**src/rtl/divu_hilo.sv**
```systemverilog
// Unsigned 32/32 restoring divider writing the remainder to HiOut and the quotient to LoOut.
// Fixed 32-cycle latency from acceptance; a zero divisor completes in one cycle; DIVU while busy is dropped.
module divu_hilo #(
  parameter logic [5:0] DIVU = 6'b011011,
  parameter int         ITER = 32
) (
  input  logic        clk,
  input  logic        reset,
  input  logic [31:0] dataA,
  input  logic [31:0] dataB,
  input  logic [5:0]  Signal,
  output logic [31:0] HiOut,
  output logic [31:0] LoOut,
  output logic        busy,
  output logic        done,
  output logic        divByZero
);

  typedef enum logic [1:0] {IDLE, CALC, FIN} state_t;

  localparam logic [5:0] LAST = 6'(ITER - 1);

  state_t      state, state_nx;
  logic [63:0] work;
  logic [31:0] divisor;
  logic [5:0]  count;

  logic        accept, zdiv, last_step, fits;
  logic [32:0] trial;
  logic [31:0] diff, step_hi, step_lo;

  // One restoring step: the shifted partial remainder needs 33 bits before the compare.
  assign trial     = work[63:31];
  assign fits      = trial >= {1'b0, divisor};
  assign diff      = trial[31:0] - divisor;
  assign step_hi   = fits ? diff : trial[31:0];
  assign step_lo   = {work[30:0], fits};
  assign last_step = (count == LAST);

  always_ff @(posedge clk or posedge reset) begin
    if (reset) state <= IDLE;
    else       state <= state_nx;
  end

  always_comb begin
    state_nx = state;
    accept   = 1'b0;
    zdiv     = 1'b0;
    case (state)
      IDLE: begin
        if (Signal == DIVU) begin
          if (dataB != 32'd0) begin
            accept   = 1'b1;
            state_nx = CALC;
          end else begin
            zdiv = 1'b1;
          end
        end
      end
      CALC:    if (last_step) state_nx = FIN;
      FIN:     state_nx = IDLE;
      default: state_nx = IDLE;
    endcase
  end

  always_ff @(posedge clk or posedge reset) begin
    if (reset) begin
      work      <= 64'd0;
      divisor   <= 32'd0;
      count     <= 6'd0;
      HiOut     <= 32'd0;
      LoOut     <= 32'd0;
      busy      <= 1'b0;
      done      <= 1'b0;
      divByZero <= 1'b0;
    end else begin
      done <= 1'b0;
      if (accept) begin
        divisor   <= dataB;
        work      <= {32'd0, dataA};
        count     <= 6'd0;
        busy      <= 1'b1;
        divByZero <= 1'b0;
      end else if (zdiv) begin
        HiOut     <= dataA;
        LoOut     <= 32'hFFFF_FFFF;
        divByZero <= 1'b1;
        done      <= 1'b1;
      end
      if (state == CALC) begin
        work  <= {step_hi, step_lo};
        count <= count + 6'd1;
        if (last_step) begin
          HiOut <= step_hi;
          LoOut <= step_lo;
          busy  <= 1'b0;
          done  <= 1'b1;
        end
      end
    end
  end

endmodule

```
**config.mk**
```make
export PLATFORM = asap7
export DESIGN_NAME = divu_hilo
export DESIGN_NICKNAME = d
export VERILOG_FILES = /design/src/rtl/divu_hilo.sv
export SDC_FILE = /design/constraint.sdc
export NUM_CORES = 1
export LEC_CHECK = 0
export ABC_AREA = 1
export BUFFER_PORTS_ARGS = -buffer_cell BUFx2_ASAP7_75t_R
export CAP_MARGIN = 20
export CELL_PAD_IN_SITES_DETAIL_PLACEMENT = 1
export CELL_PAD_IN_SITES_GLOBAL_PLACEMENT = 2
export CORE_ASPECT_RATIO = 0.8
export CORE_MARGIN = 1
export CORE_UTILIZATION = 43
export CORNER = TC
export DETAILED_ROUTE_END_ITERATION = 8
export GPL_TIMING_DRIVEN = 0
export PLACE_DENSITY = 0.88
export RECOVER_POWER = 25
export SYNTH_ARGS = -nofsm -noshare
export SYNTH_HDL_FRONTEND = slang
export SYNTH_SLANG_ARGS = --single-unit
```
**constraint.sdc**
```tcl
# times in ps, capacitances in fF
create_clock -name clk -period 736 [get_ports clk]
set_input_delay 73.6 -clock clk [delete_from_list [all_inputs] [get_ports clk]]
set_output_delay 73.6 -clock clk [all_outputs]
set_load 0.5 [all_outputs]
```
==> results of run 1 <==
-- worst max-delay path, delay by kind of cell, from the launching register on --
kind / cells / cell delay, ps
AOI/OAI and AO/OA: 6 / 152
DFF: 1 / 86
buffers and inverters: 2 / 53
and+or+nand+nor: 3 / 52
xor gates and xnor gates: 1 / 47
-- final timing paths --
check / startpoint / end / slack, ps / cells after the start
setup / recovery: work[33]$_DFFE_PP0P_ / work[38]$_DFFE_PP0P_ / 307 / 12
hold / removal: dataB[13] / divisor[13]$_DFFE_PP0P_ / 7 / 2
setup reg to reg: work[33]$_DFFE_PP0P_ / work[38]$_DFFE_PP0P_ / 307 / 12
hold reg to reg: LoOut[26]$_DFF_PP0_ / LoOut[26]$_DFF_PP0_ / 57 / 1
max in group asynchronous: reset / work[40]$_DFFE_PP0P_ / 358 / 6
min in group asynchronous: reset / LoOut[25]$_DFF_PP0_ / 37 / 3
-- report_power, final --
| part | internal (mW) | total [mW] | switching (mW) | leakage [nW] |
|---|---|---|---|---|
| Combinational | 0.430 | 1.05 | 0.617 | 105 |
| Sequential | 0.326 | 0.420 | 0.0933 | 30.2 |
| Clock | 0.173 | 0.300 | 0.127 | 10.3 |
| Total | 0.930 | 1.77 | 0.837 | 145 |
-- synth_stat cells (2+ instances only) --
| cell | number | area [µm²] |
|---|---|---|
| XNOR2x1 | 4 | 0.700 |
| OAI21x1 | 139 | 16.2 |
| AND2x4 | 3 | 0.437 |
| AO21x1 | 123 | 10.8 |
| BUFx4f | 2 | 0.233 |
| INVx1 | 177 | 7.74 |
| XNOR2x2 | 34 | 5.45 |
| XOR2x2 | 28 | 4.49 |
| AND2x2 | 49 | 4.29 |
| AO32x1 | 2 | 0.233 |
| AOI22x1 | 34 | 4.96 |
| DFFASRHQNx1 | 171 | 64.8 |
| BUFx2 | 41 | 2.99 |
| OR3x1 | 25 | 2.19 |
| BUFx6f | 6 | 0.875 |
| OR4x1 | 10 | 1.02 |
| NAND2x1 | 95 | 8.31 |
| OR2x2 | 2 | 0.175 |
| MAJx2 | 2 | 0.262 |
| BUFx5 | 2 | 0.233 |
| AND3x1 | 17 | 1.49 |
| NAND3x1 | 2 | 0.321 |
| BUFx3 | 4 | 0.350 |
| BUFx12f | 2 | 0.525 |
| NOR2x2 | 2 | 0.292 |
| AOI21x1 | 82 | 9.56 |
| NOR3x1 | 2 | 0.321 |
| NAND2x2 | 24 | 3.50 |
| OA21x2 | 11 | 1.12 |
| NOR2x1 | 142 | 12.4 |
| INVx2 | 3 | 0.175 |
-- flip-flops by register name (all words and copies together), names as in the netlist --
name,flops
LoOut,32
busy,1
divisor,32
work,64
state,2
done,1
count,6
divByZero,1
HiOut,32
-- per-stage QoR --
| step | hold WS (ps) | std cells | utilization [%] |
|---|---|---|---|
| after floorplan | 55.5 | 1415 | - |
| after global placement | 57.6 | 1683 | 48.9 |
| after detailed placement | 57.7 | 1687 | 49.3 |
| after CTS | 11.2 | 1718 | 51.1 |
| after global routing | 1.07 | 1718 | 50.9 |
| final | 7.30 | 1718 | 50.9 |
-- layout make-up --
cell class | instances | area, µm² | area share (%)
multi-input combinational | 835 | 89.0 | 45.3
buffer | 58 | 5.41 | 2.75
timing repair buffer | 143 | 10.8 | 5.49
tap | 130 | 3.79 | 1.93
clock buffer | 19 | 5.72 | 2.91
inverter | 180 | 7.92 | 4.03
tie | 171 | 7.48 | 3.81
clock inverter | 11 | 1.47 | 0.750
sequential | 171 | 64.8 | 33.0
-- cell families (layout without fill, tap and decap cells) --
group,after synthesis,after routing,share of synthesized area (%)
compound gates,392,392,25.7
simple gates,374,374,20.9
buf+inv,238,411,7.97
flops,171,171,38.8
xor+xnor,66,66,6.37
fa+ha+maj,3,3,0.279
other cells,1,171,0.0262
-- routing by layer --
metal | part of all wire [%] | up-vias
M1 | - | 4490
M2 | 44 | 7020
M3 | 46 | 578
M4 | 7.4 | 105
M5 | 2.6 | 0
M6 | 0 | 0
M7 | 0 | -
==> metrics.cfg, run 1 <==
[logic_synthesis]
synth_seq_cells = 171
async_flop_share_pct = 100
ys.flop_type = DFFASRHQNx1
seq_area_frac_synth_pct = 38.8
ys_warn_count = 1
netlist_instances = 1245
synth_area_um2 = 167
synthDistinctLibCells = 36
postSynthAreaPerCell_um2 = 0.134

[placement]
dpl_cell_area_um2 = 190
port_buffers = 138
dp_hpwl_um = 3460
dpl_worst_slack_ps = 306
place_congestion = 0.586

[critical_path]
crit_path_frequent_cell = OAI21x1
cp_max_fo = 10
worst-setup-path-type = reg -> reg
startpoint_type = register
cp.required_ps = 797
crit_path_end_kind = register
crit_arrival_ps = 490
max_stage_delay_ps = 86
crit_chain = XOR2x2, OAI21x1, AOI21x1, OAI21x1, NAND2x2, AOI21x1, NOR2x2, BUFx6f, BUFx12f, NAND2x2, OAI21x1, OAI21x1
cp_slowest_cell = DFFASRHQNx1

[drt]
drc = 0
routed-wl-m3_um = 1960
ant_nets = 0
drt-m2-wl_um = 1860
wl_m4_um = 316
drt-vias-per-instance = 7.10
dr.pass1.iters = 3
detail_route.wl_per_cell_um = 2.47
num_vias = 12193
dr.first_iter.drc_count = 196
route.final.wire_length_um = 4250

[flow_run]
cap_violations = 0

[power_and_ir_drop]
p_per_area_mw_per_mm2 = 9000
p_leak_nw = 145
vdd_drop_max_mv = 4.83
p_total_mw = 1.77

[cells_and_area]
drive_above_1_share_pct = 24.5
final_common_cell = BUFx2
nFillCells = 2669
layout-area-overhead-vs-synth_pct = 17.5
stdcell_area_um2 = 196
mostFrequentLayoutCells = BUFx2 (183), INVx1 (177), DFFASRHQNx1 (171), TIEHIx1 (171), NOR2x1 (142)
fin_nets = 1650
diodes = 0

[floorplan]
io_pins = 139
die_area_um2 = 472
rows = 65
start_util_pct = 43.3
die_height_um = 19.6
core_um2 = 386
die_x_um = 24.0

[clocking]
ctsResizeCount = 0
clockBufferDepth = 2
hold_buffers = 1
clkSinkCount = 171
clk_latency_ps = 88
numCtsBuffers = 17
cts_tree = built
cts_setup_buffers = 0
clockRootBuffer = BUFx8
htreeDepth = 4
clk_pin_slew_ps = 15

[worst_hold_path]
holdCritPathClass = in -> reg

[sta]
fin_crit_sh_pct = 58.3
rsz0062_at_grt = no
hold_viol = 0
timing.final.crit_period_ps = 429
setup_viol = 0
tightest_slew_ps = 206
max_freq_ghz = 2.33
fin_worst_skew_ps = 16.3
slew_headroom_pct = 35.7
drv_slew = 0
tns_ps = 0
timing.final.ws_setup_ps = 307

[run_status]
status = completed

[global_route]
grt_pass1_wl_um = 6410
busiest_layer = M2
grt_use_total_pct = 11.0
grt_max_degree = 56
m2_usage_pct = 28.1
m4_usage_pct = 2.74
grt_overflow_total = 0
m3_usage_pct = 20.8
grt_pass1_vias = 11438

No activity file was read; power rests on OpenSTA's default activity.
==> inputs of run 2 (changes only) <==
CORE_UTILIZATION = 40   (was 43)
PLACE_DENSITY = 0.83   (was 0.88)
clock period = 397 ps   (was 736 ps; I/O delays follow)
==> run 2 against run 1 <==
Against the previous run: the run now ends with max-capacitance violations, max-slew violations unresolved; clock power up 89%; setup slack lost 310 ps; count of clock-buffer cells in the layout decreased by 2; die area up 6.8%; global-route usage increased by 0.12 points; utilization is 0.25 points higher; critical path depth up 1; critical endpoint is now work[57]$_DFFE_PP0P_.
==> metrics.cfg, run 2 (synthesized netlist as in run 1, its figures left out) <==
[placement]
dp_hpwl_um = 3470  ; +0.47%
dpl_cell_area_um2 = 189  ; -0.27%
port_buffers = 138  ; unchanged
place_congestion = 0.596  ; +1.8%
dpl_worst_slack_ps = -29.2  ; -335 ps

[critical_path]
crit_start = divisor[9]$_DFFE_PP0P_
worst-setup-path-type = reg -> reg
startpoint_type = register
cp.required_ps = 452  ; -344 ps
worstReg2RegEnd = work[57]$_DFFE_PP0P_
crit_path_end_kind = register
r2r-start = divisor[9]$_DFFE_PP0P_
r2r_cells = 13  ; +1
cp_max_fo = 10  ; unchanged
crit_arrival_ps = 451  ; -39 ps
reg2reg_slack_ps = 1  ; -306 ps

[sta]
fin_worst_skew_ps = 19.5  ; +3.17 ps
slew_headroom_pct = -40.2  ; -76 points
rsz0062_at_grt = yes
tightest_slew_ps = 449  ; +243 ps
fin_crit_sh_pct = 99.7  ; +41 points
max_freq_ghz = 2.53  ; +8.4%
hold_viol = 0  ; unchanged
drv_slew = 86  ; +86
timing.hold.ws_ps = 2.16  ; -5.14 ps
timing.final.crit_period_ps = 396  ; -33.3 ps
timing.final.ws_setup_ps = 1.15  ; -306 ps
setup_viol = 0  ; unchanged

[floorplan]
core_um2 = 412  ; +6.9%
die_area_um2 = 504  ; +6.8%
die_height_um = 20.3  ; +3.3%
die_x_um = 24.9  ; +3.4%
start_util_pct = 40.5  ; -2.8 points
io_pins = 139  ; unchanged
rows = 67  ; +3.1%

[cells_and_area]
multi_input_area_um2 = 89.4  ; +0.52%
diodes = 0  ; unchanged
largest-register = work
final_common_cell = BUFx2
nFillCells = 2907  ; +8.9%
final_util_pct = 51.2  ; +0.25 points
layout-area-overhead-vs-synth_pct = 26.2
drive_above_1_share_pct = 32.0  ; +7.5 points
stdcell_area_um2 = 211  ; +7.4%
largest_reg_flops = 64  ; unchanged
seq_area_um2 = 64.8  ; unchanged
fin_nets = 1811  ; +9.8%
mostFrequentLayoutCells = BUFx2 (280), INVx1 (177), DFFASRHQNx1 (171), TIEHIx1 (171), NOR2x1 (141)

[power_and_ir_drop]
p_leak_nw = 161  ; +11%
switching_share_pct = 46.7  ; -0.68 points
pwr-share-clk_pct = 16.0  ; -1.0 points
p_sw_mw = 1.65  ; +97%
p_seq_share_pct = 20.8  ; -3.0 points
internal_power_mw = 1.88  ; +100%
p_comb_share_pct = 63.2  ; +3.9 points
vdd_drop_max_mv = 5.14  ; +6.5%
p_per_area_mw_per_mm2 = 16800  ; +86%

[global_route]
grt_pass1_vias = 12242  ; +7.0%
grt_use_total_pct = 11.1  ; +0.12 points
grt_pass1_wl_um = 6900  ; +7.8%
grt_max_degree = 63  ; +13%
grt_overflow_total = 0  ; unchanged

[drt]
dr.pass1.iters = 4  ; +1
ant_nets = 0  ; unchanged
drc = 0  ; unchanged
drt-vias-per-instance = 7.03  ; -1.0%
num_vias = 13243  ; +8.6%
detail_route.wl_per_cell_um = 2.45  ; -0.96%
dr.first_iter.drc_count = 239  ; +22%
route.final.wire_length_um = 4610  ; +8.7%

[flow_run]
cap_violations = 1  ; +1

[worst_hold_path]
min_delay_path_depth = 4  ; +2
min_to = divisor[13]$_DFFE_PP0P_
holdCritPathClass = in -> reg
hp-start = dataB[13]

[clocking]
cts_tree = built
clockRootBuffer = BUFx8
htreeDepth = 4  ; unchanged
clk_latency_ps = 93  ; +5 ps
clkSinkCount = 171  ; unchanged
clk_pin_slew_ps = 16  ; about the same
numCtsBuffers = 17  ; unchanged
clockBufferDepth = 2  ; unchanged

[run_status]
failed_checks = max-capacitance violations, max-slew violations
status = complete, but fails checks

==> run 2: final cells by class <==
| type | instances | share of cell area, % |
|---|---|---|
| clock inverters | 15 | 1.22 |
| repair buffers | 304 | 11.2 |
| inverters | 180 | 3.75 |
| multi-input cells | 835 | 42.4 |
| well taps | 134 | 1.85 |
| tie cells | 171 | 3.55 |
| clock buffers | 17 | 2.52 |
| plain buffers | 58 | 2.80 |
| flip-flops and latches | 171 | 30.7 |
==> run 2: timing repair <==
| item | CTS | global route |
|---|---|---|
| pin swaps | 3 | 14 |
| endpoints found under the hold margin | 143 | 2 |
| endpoints found under the setup margin | 61 | 80 |
| cloned | 0 | 4 |
| setup buffers | 34 | 26 |
| hold buffers | 98 | 2 |
| resized for setup | 0 | 24 |
==> run 2: stage by stage <==
step	cells	TNS, ps	power (mW)
4_1_cts	1853	-0.249	3.40
3_3_place_gp	1687	-1081	2.72
2_1_floorplan	1415	0	2.46
6_report	1885	0	3.53
3_5_place_dp	1689	-1257	2.74
5_1_grt	1885	-113	3.66
==> run 2: routing by layer <==
metal	vias to the layer above	global-route usage (%)	wire length, µm
M7	-	0	0
M6	0	0	0
M5	0	2.23	111
M4	115	2.41	364
M3	678	21.6	2200
M2	7634	28.2	1940
M1	4816	-	-
==> run 2: how the worst max path moves through the flow <==
stage	to	slack (ps)
final	work[57]$_DFFE_PP0P_	1
after global routing	work[57]$_DFFE_PP0P_	-6
after CTS	work[44]$_DFFE_PP0P_	-0.2
after detailed placement	HiOut[14]$_DFF_PP0_	-29
after global placement	HiOut[11]$_DFF_PP0_	-28
after floorplan	work[36]$_DFFE_PP0P_	23
==> run 2: power groups by stage <==
stage / registers (mW) / clock network [mW] / logic [mW]
global placement: 0.789 / 0 / 1.93
detailed placement: 0.789 / 0 / 1.95
global route: 0.743 / 0.589 / 2.33
CTS: 0.737 / 0.572 / 2.09
floorplan: 0.770 / 0 / 1.69
finish: 0.734 / 0.566 / 2.23
==> run 2: worst max-delay path, stage by stage, from the launching register on <==
cell	delay [ps]
DFFASRHQNx1	74
XNOR2x2	53
NAND2x2	17
NOR2x1	16
NAND2x1	13
INVx1	11
AND2x2	23
NAND2x2	16
AOI21x1	20
NOR2x2	23
BUFx6f	30
BUFx12f	25
OAI21x1	17
OAI21x1	14
==> inputs of run 3 (changes only) <==
ABC_AREA = 0   (was 1)
CORE_UTILIZATION = 41   (was 40)
==> run 3 against run 2 <==
Against the previous run: the run ends with max-capacitance violations, max-slew violations, negative setup slack unresolved; synthesized cell count fell by 11%; via count fell by 3.3%; non-clock buffer count fell by 35; setup slack got worse by 52 ps; flip-flop and latch count did not move; die area fell by 5.8%; highest routed layer unchanged.
==> metrics.cfg, run 3 <==
[run_status]
status = complete, but fails checks
failed_checks = max-capacitance violations, max-slew violations, negative setup slack

[critical_path]
crit_arrival_ps = 502  ; +51 ps
cp_slowest_cell = DFFASRHQNx1
crit_chain = XNOR2x2, AND2x2, AND3x1, NAND3x1, OA211x2, OA221x2, OAI21x1, BUFx6f, BUFx12f, AND2x4, XNOR2x1, OAI22x1
startpoint_type = register
cp.required_ps = 451  ; about the same
crit_start = work[47]$_DFFE_PP0P_
crit_buf_inv = 2  ; -1
cp_max_fo = 5  ; -5
worstReg2RegEnd = work[52]$_DFFE_PP0P_
crit_end = work[52]$_DFFE_PP0P_
r2r_cells = 12  ; -1
worst-path-stages = 12  ; -1
crit_family = compound AO/OA/AOI/OAI gates
max_stage_delay_ps = 71  ; -3 ps
reg2reg_slack_ps = -51  ; -52 ps
crit_path_end_kind = register
worst-setup-path-type = reg -> reg
r2r-start = work[47]$_DFFE_PP0P_

[drt]
drt-vias-per-instance = 7.52  ; +7.1%
dr.pass1.iters = 4  ; unchanged
num_vias = 12803  ; -3.3%
detail_route.wl_per_cell_um = 2.65  ; +8.3%
ant_nets = 0  ; unchanged
drc = 0  ; unchanged
dr.first_iter.drc_count = 315  ; +32%
route.final.wire_length_um = 4510  ; -2.2%

[power_and_ir_drop]
switching_share_pct = 38.9  ; -7.8 points
p_seq_share_pct = 24.8  ; +4.0 points
p_sw_mw = 1.08  ; -34%
p_leak_nw = 167  ; +4.0%
p_per_area_mw_per_mm2 = 13800  ; -17%
vdd_drop_max_mv = 9.46  ; +84%
p_comb_share_pct = 54.4  ; -8.8 points
internal_power_mw = 1.70  ; -9.6%
pwr-share-clk_pct = 20.8  ; +4.8 points

[logic_synthesis]
seq_area_frac_synth_pct = 40.4  ; +1.6 points
synth_area_um2 = 160  ; -4.1%
synth.top_cell.area_share_pct = 40.4  ; +1.6 points
synth_adder_area_share_pct = 0.782  ; +0.50 points
synth_common_cells = DFFASRHQNx1 (171), INVx1 (134), NAND2x1 (103), OA211x2 (75), AO21x1 (68)
synthSimpleGateAreaFrac_pct = 15.6  ; -5.3 points
synth_seq_cells = 171  ; unchanged
synth_xor_area_share_pct = 8.83  ; +2.5 points
ys_warn_count = 1  ; unchanged
postSynthAreaPerCell_um2 = 0.145  ; +7.9%
synth_compound_area_share_pct = 27.4  ; +1.7 points
async_flop_share_pct = 100  ; unchanged
netlist_instances = 1107  ; -11%
ys.flop_type = DFFASRHQNx1
yosysMostFrequentCell = DFFASRHQNx1
yosysTopAreaCell = DFFASRHQNx1
synth_area_leaders = DFFASRHQNx1 (40%), XNOR2x2 (6.4%), NAND2x1 (5.6%)
synth_comb_area_leader = compound AO/OA/AOI/OAI gates
synthDistinctLibCells = 44  ; +22%

[placement]
port_buffers = 138  ; unchanged
place_congestion = 0.592  ; -0.70%
dpl_worst_slack_ps = -65.8  ; -36.7 ps
dp_hpwl_um = 3340  ; -4.0%

[sta]
hold_viol = 0  ; unchanged
timing.final.ws_setup_ps = -50.9  ; -52.0 ps
fin_worst_skew_ps = 8.66  ; -10.9 ps
max_freq_ghz = 2.23  ; -12%
tns_ps = -3426  ; -3426 ps
timing.final.crit_period_ps = 448  ; +52.0 ps
rsz0062_at_grt = yes
slew_headroom_pct = -55.5  ; -15 points
fin_crit_sh_pct = 113  ; +13 points
setup_viol = 131  ; +131
tightest_slew_ps = 498  ; +49.0 ps
drv_slew = 56  ; -35%

[clocking]
clockRootBuffer = BUFx8
numCtsBuffers = 17  ; unchanged
clk_pin_slew_ps = 15  ; about the same
htreeDepth = 4  ; unchanged
clk_latency_ps = 83  ; -10 ps
clockBufferDepth = 2  ; unchanged
cts_tree = built
clkSinkCount = 171  ; unchanged

[global_route]
grt_use_total_pct = 11.4  ; +0.23 points
grt_pass1_vias = 11661  ; -4.7%
grt_overflow_total = 0  ; unchanged
grt_pass1_wl_um = 6650  ; -3.6%
grt_max_degree = 68  ; +7.9%

[cells_and_area]
final_common_cell = BUFx2
mostFrequentLayoutCells = BUFx2 (250), DFFASRHQNx1 (171), TIEHIx1 (171), INVx1 (129), NAND2x1 (102)
fin_nets = 1632  ; -9.9%
drive_above_1_share_pct = 42.6  ; +11 points
diodes = 0  ; unchanged
largest-register = work
largest_reg_flops = 64  ; unchanged
layout-area-overhead-vs-synth_pct = 25.6

[flow_run]
cap_violations = 1  ; unchanged

[floorplan]
rows = 65  ; -3.0%
io_pins = 139  ; unchanged
die_area_um2 = 475  ; -5.8%
die_height_um = 19.7  ; -2.9%
start_util_pct = 41.5  ; +0.92 points
core_um2 = 387  ; -6.2%
die_x_um = 24.1  ; -3.0%

[worst_hold_path]
holdCritPathClass = in -> reg

[run 3: worst min path at each step]
stage,start,end,slack (ps),cells after the start
floorplan,dataB[21],divisor[21]$_DFFE_PP0P_,46,2
global placement,divByZero$_DFFE_PP0P_,divByZero$_DFFE_PP0P_,57,1
detailed placement,divByZero$_DFFE_PP0P_,divByZero$_DFFE_PP0P_,57,1
CTS,dataA[3],work[3]$_DFFE_PP0P_,0.6,4
global route,dataA[0],HiOut[0]$_DFF_PP0_,0.7,4
finish,dataA[12],work[12]$_DFFE_PP0P_,4,4
[run 3: power groups by stage]
stage	Clock (mW)	Combinational (mW)	Sequential, mW
detailed placement	0	1.34	0.708
global placement	0	1.33	0.709
finish	0.581	1.52	0.691
CTS	0.585	1.46	0.692
global route	0.603	1.57	0.698
floorplan	0	1.15	0.690
[run 3: what timing repair did]
item,in CTS,in global routing
setup endpoints to repair,95,96
resized for setup,31,19
gates cloned,1,5
pin swaps,20,20
hold buffers,61,2
endpoints found under the hold margin,86,2
setup buffers,35,19
[run 3: kinds of logic after synthesis]
| group | Yosys count |
|---|---|
| AO/OA/AOI/OAI | 375 |
| XOR/XNOR | 87 |
| adder cells (fa/ha/maj) | 9 |
| buffers and inverters | 200 |
| flip-flops | 171 |
| other | 1 |
| AND/OR/NAND/NOR | 264 |
[run 3: worst min-delay path: stages]
cell,delay (ps)
BUFx2,18
NAND2x1,11
OA211x2,24
AOI21x1,8
[run 3: stage by stage]
stage          std cells  power (mW)  utilization (%)  instance area, µm²  hold slack, ps
2_1_floorplan       1277        1.84                -                 168            45.6
3_3_place_gp        1545        2.04             47.0                 182            57.0
3_5_place_dp        1547        2.04             47.3                 183            57.1
4_1_cts             1676        2.74             51.5                 199           0.594
5_1_grt             1702        2.87             52.1                 201           0.712
6_report            1702        2.79             52.1                 201            3.82
[run 3: final cells by class]
class | instances | area, µm²
fillers | 2667 | 185
plain buffers | 65 | 5.64
clock buffers | 22 | 6.27
inverters | 135 | 6.01
tie cells | 171 | 7.48
flip-flops and latches | 171 | 64.8
repair buffers | 262 | 21.0
well taps | 130 | 3.79
clock inverters | 10 | 1.36
multi-input cells | 736 | 85.1
[run 3: routing by layer]
metal | track usage (%) | up-vias | wire, µm
M1 | - | 4515 | -
M2 | 28.4 | 7463 | 1860
M3 | 22.4 | 710 | 2170
M4 | 2.41 | 115 | 362
M5 | 2.21 | 0 | 113
M6 | 0 | 0 | 0
M7 | 0 | - | 0
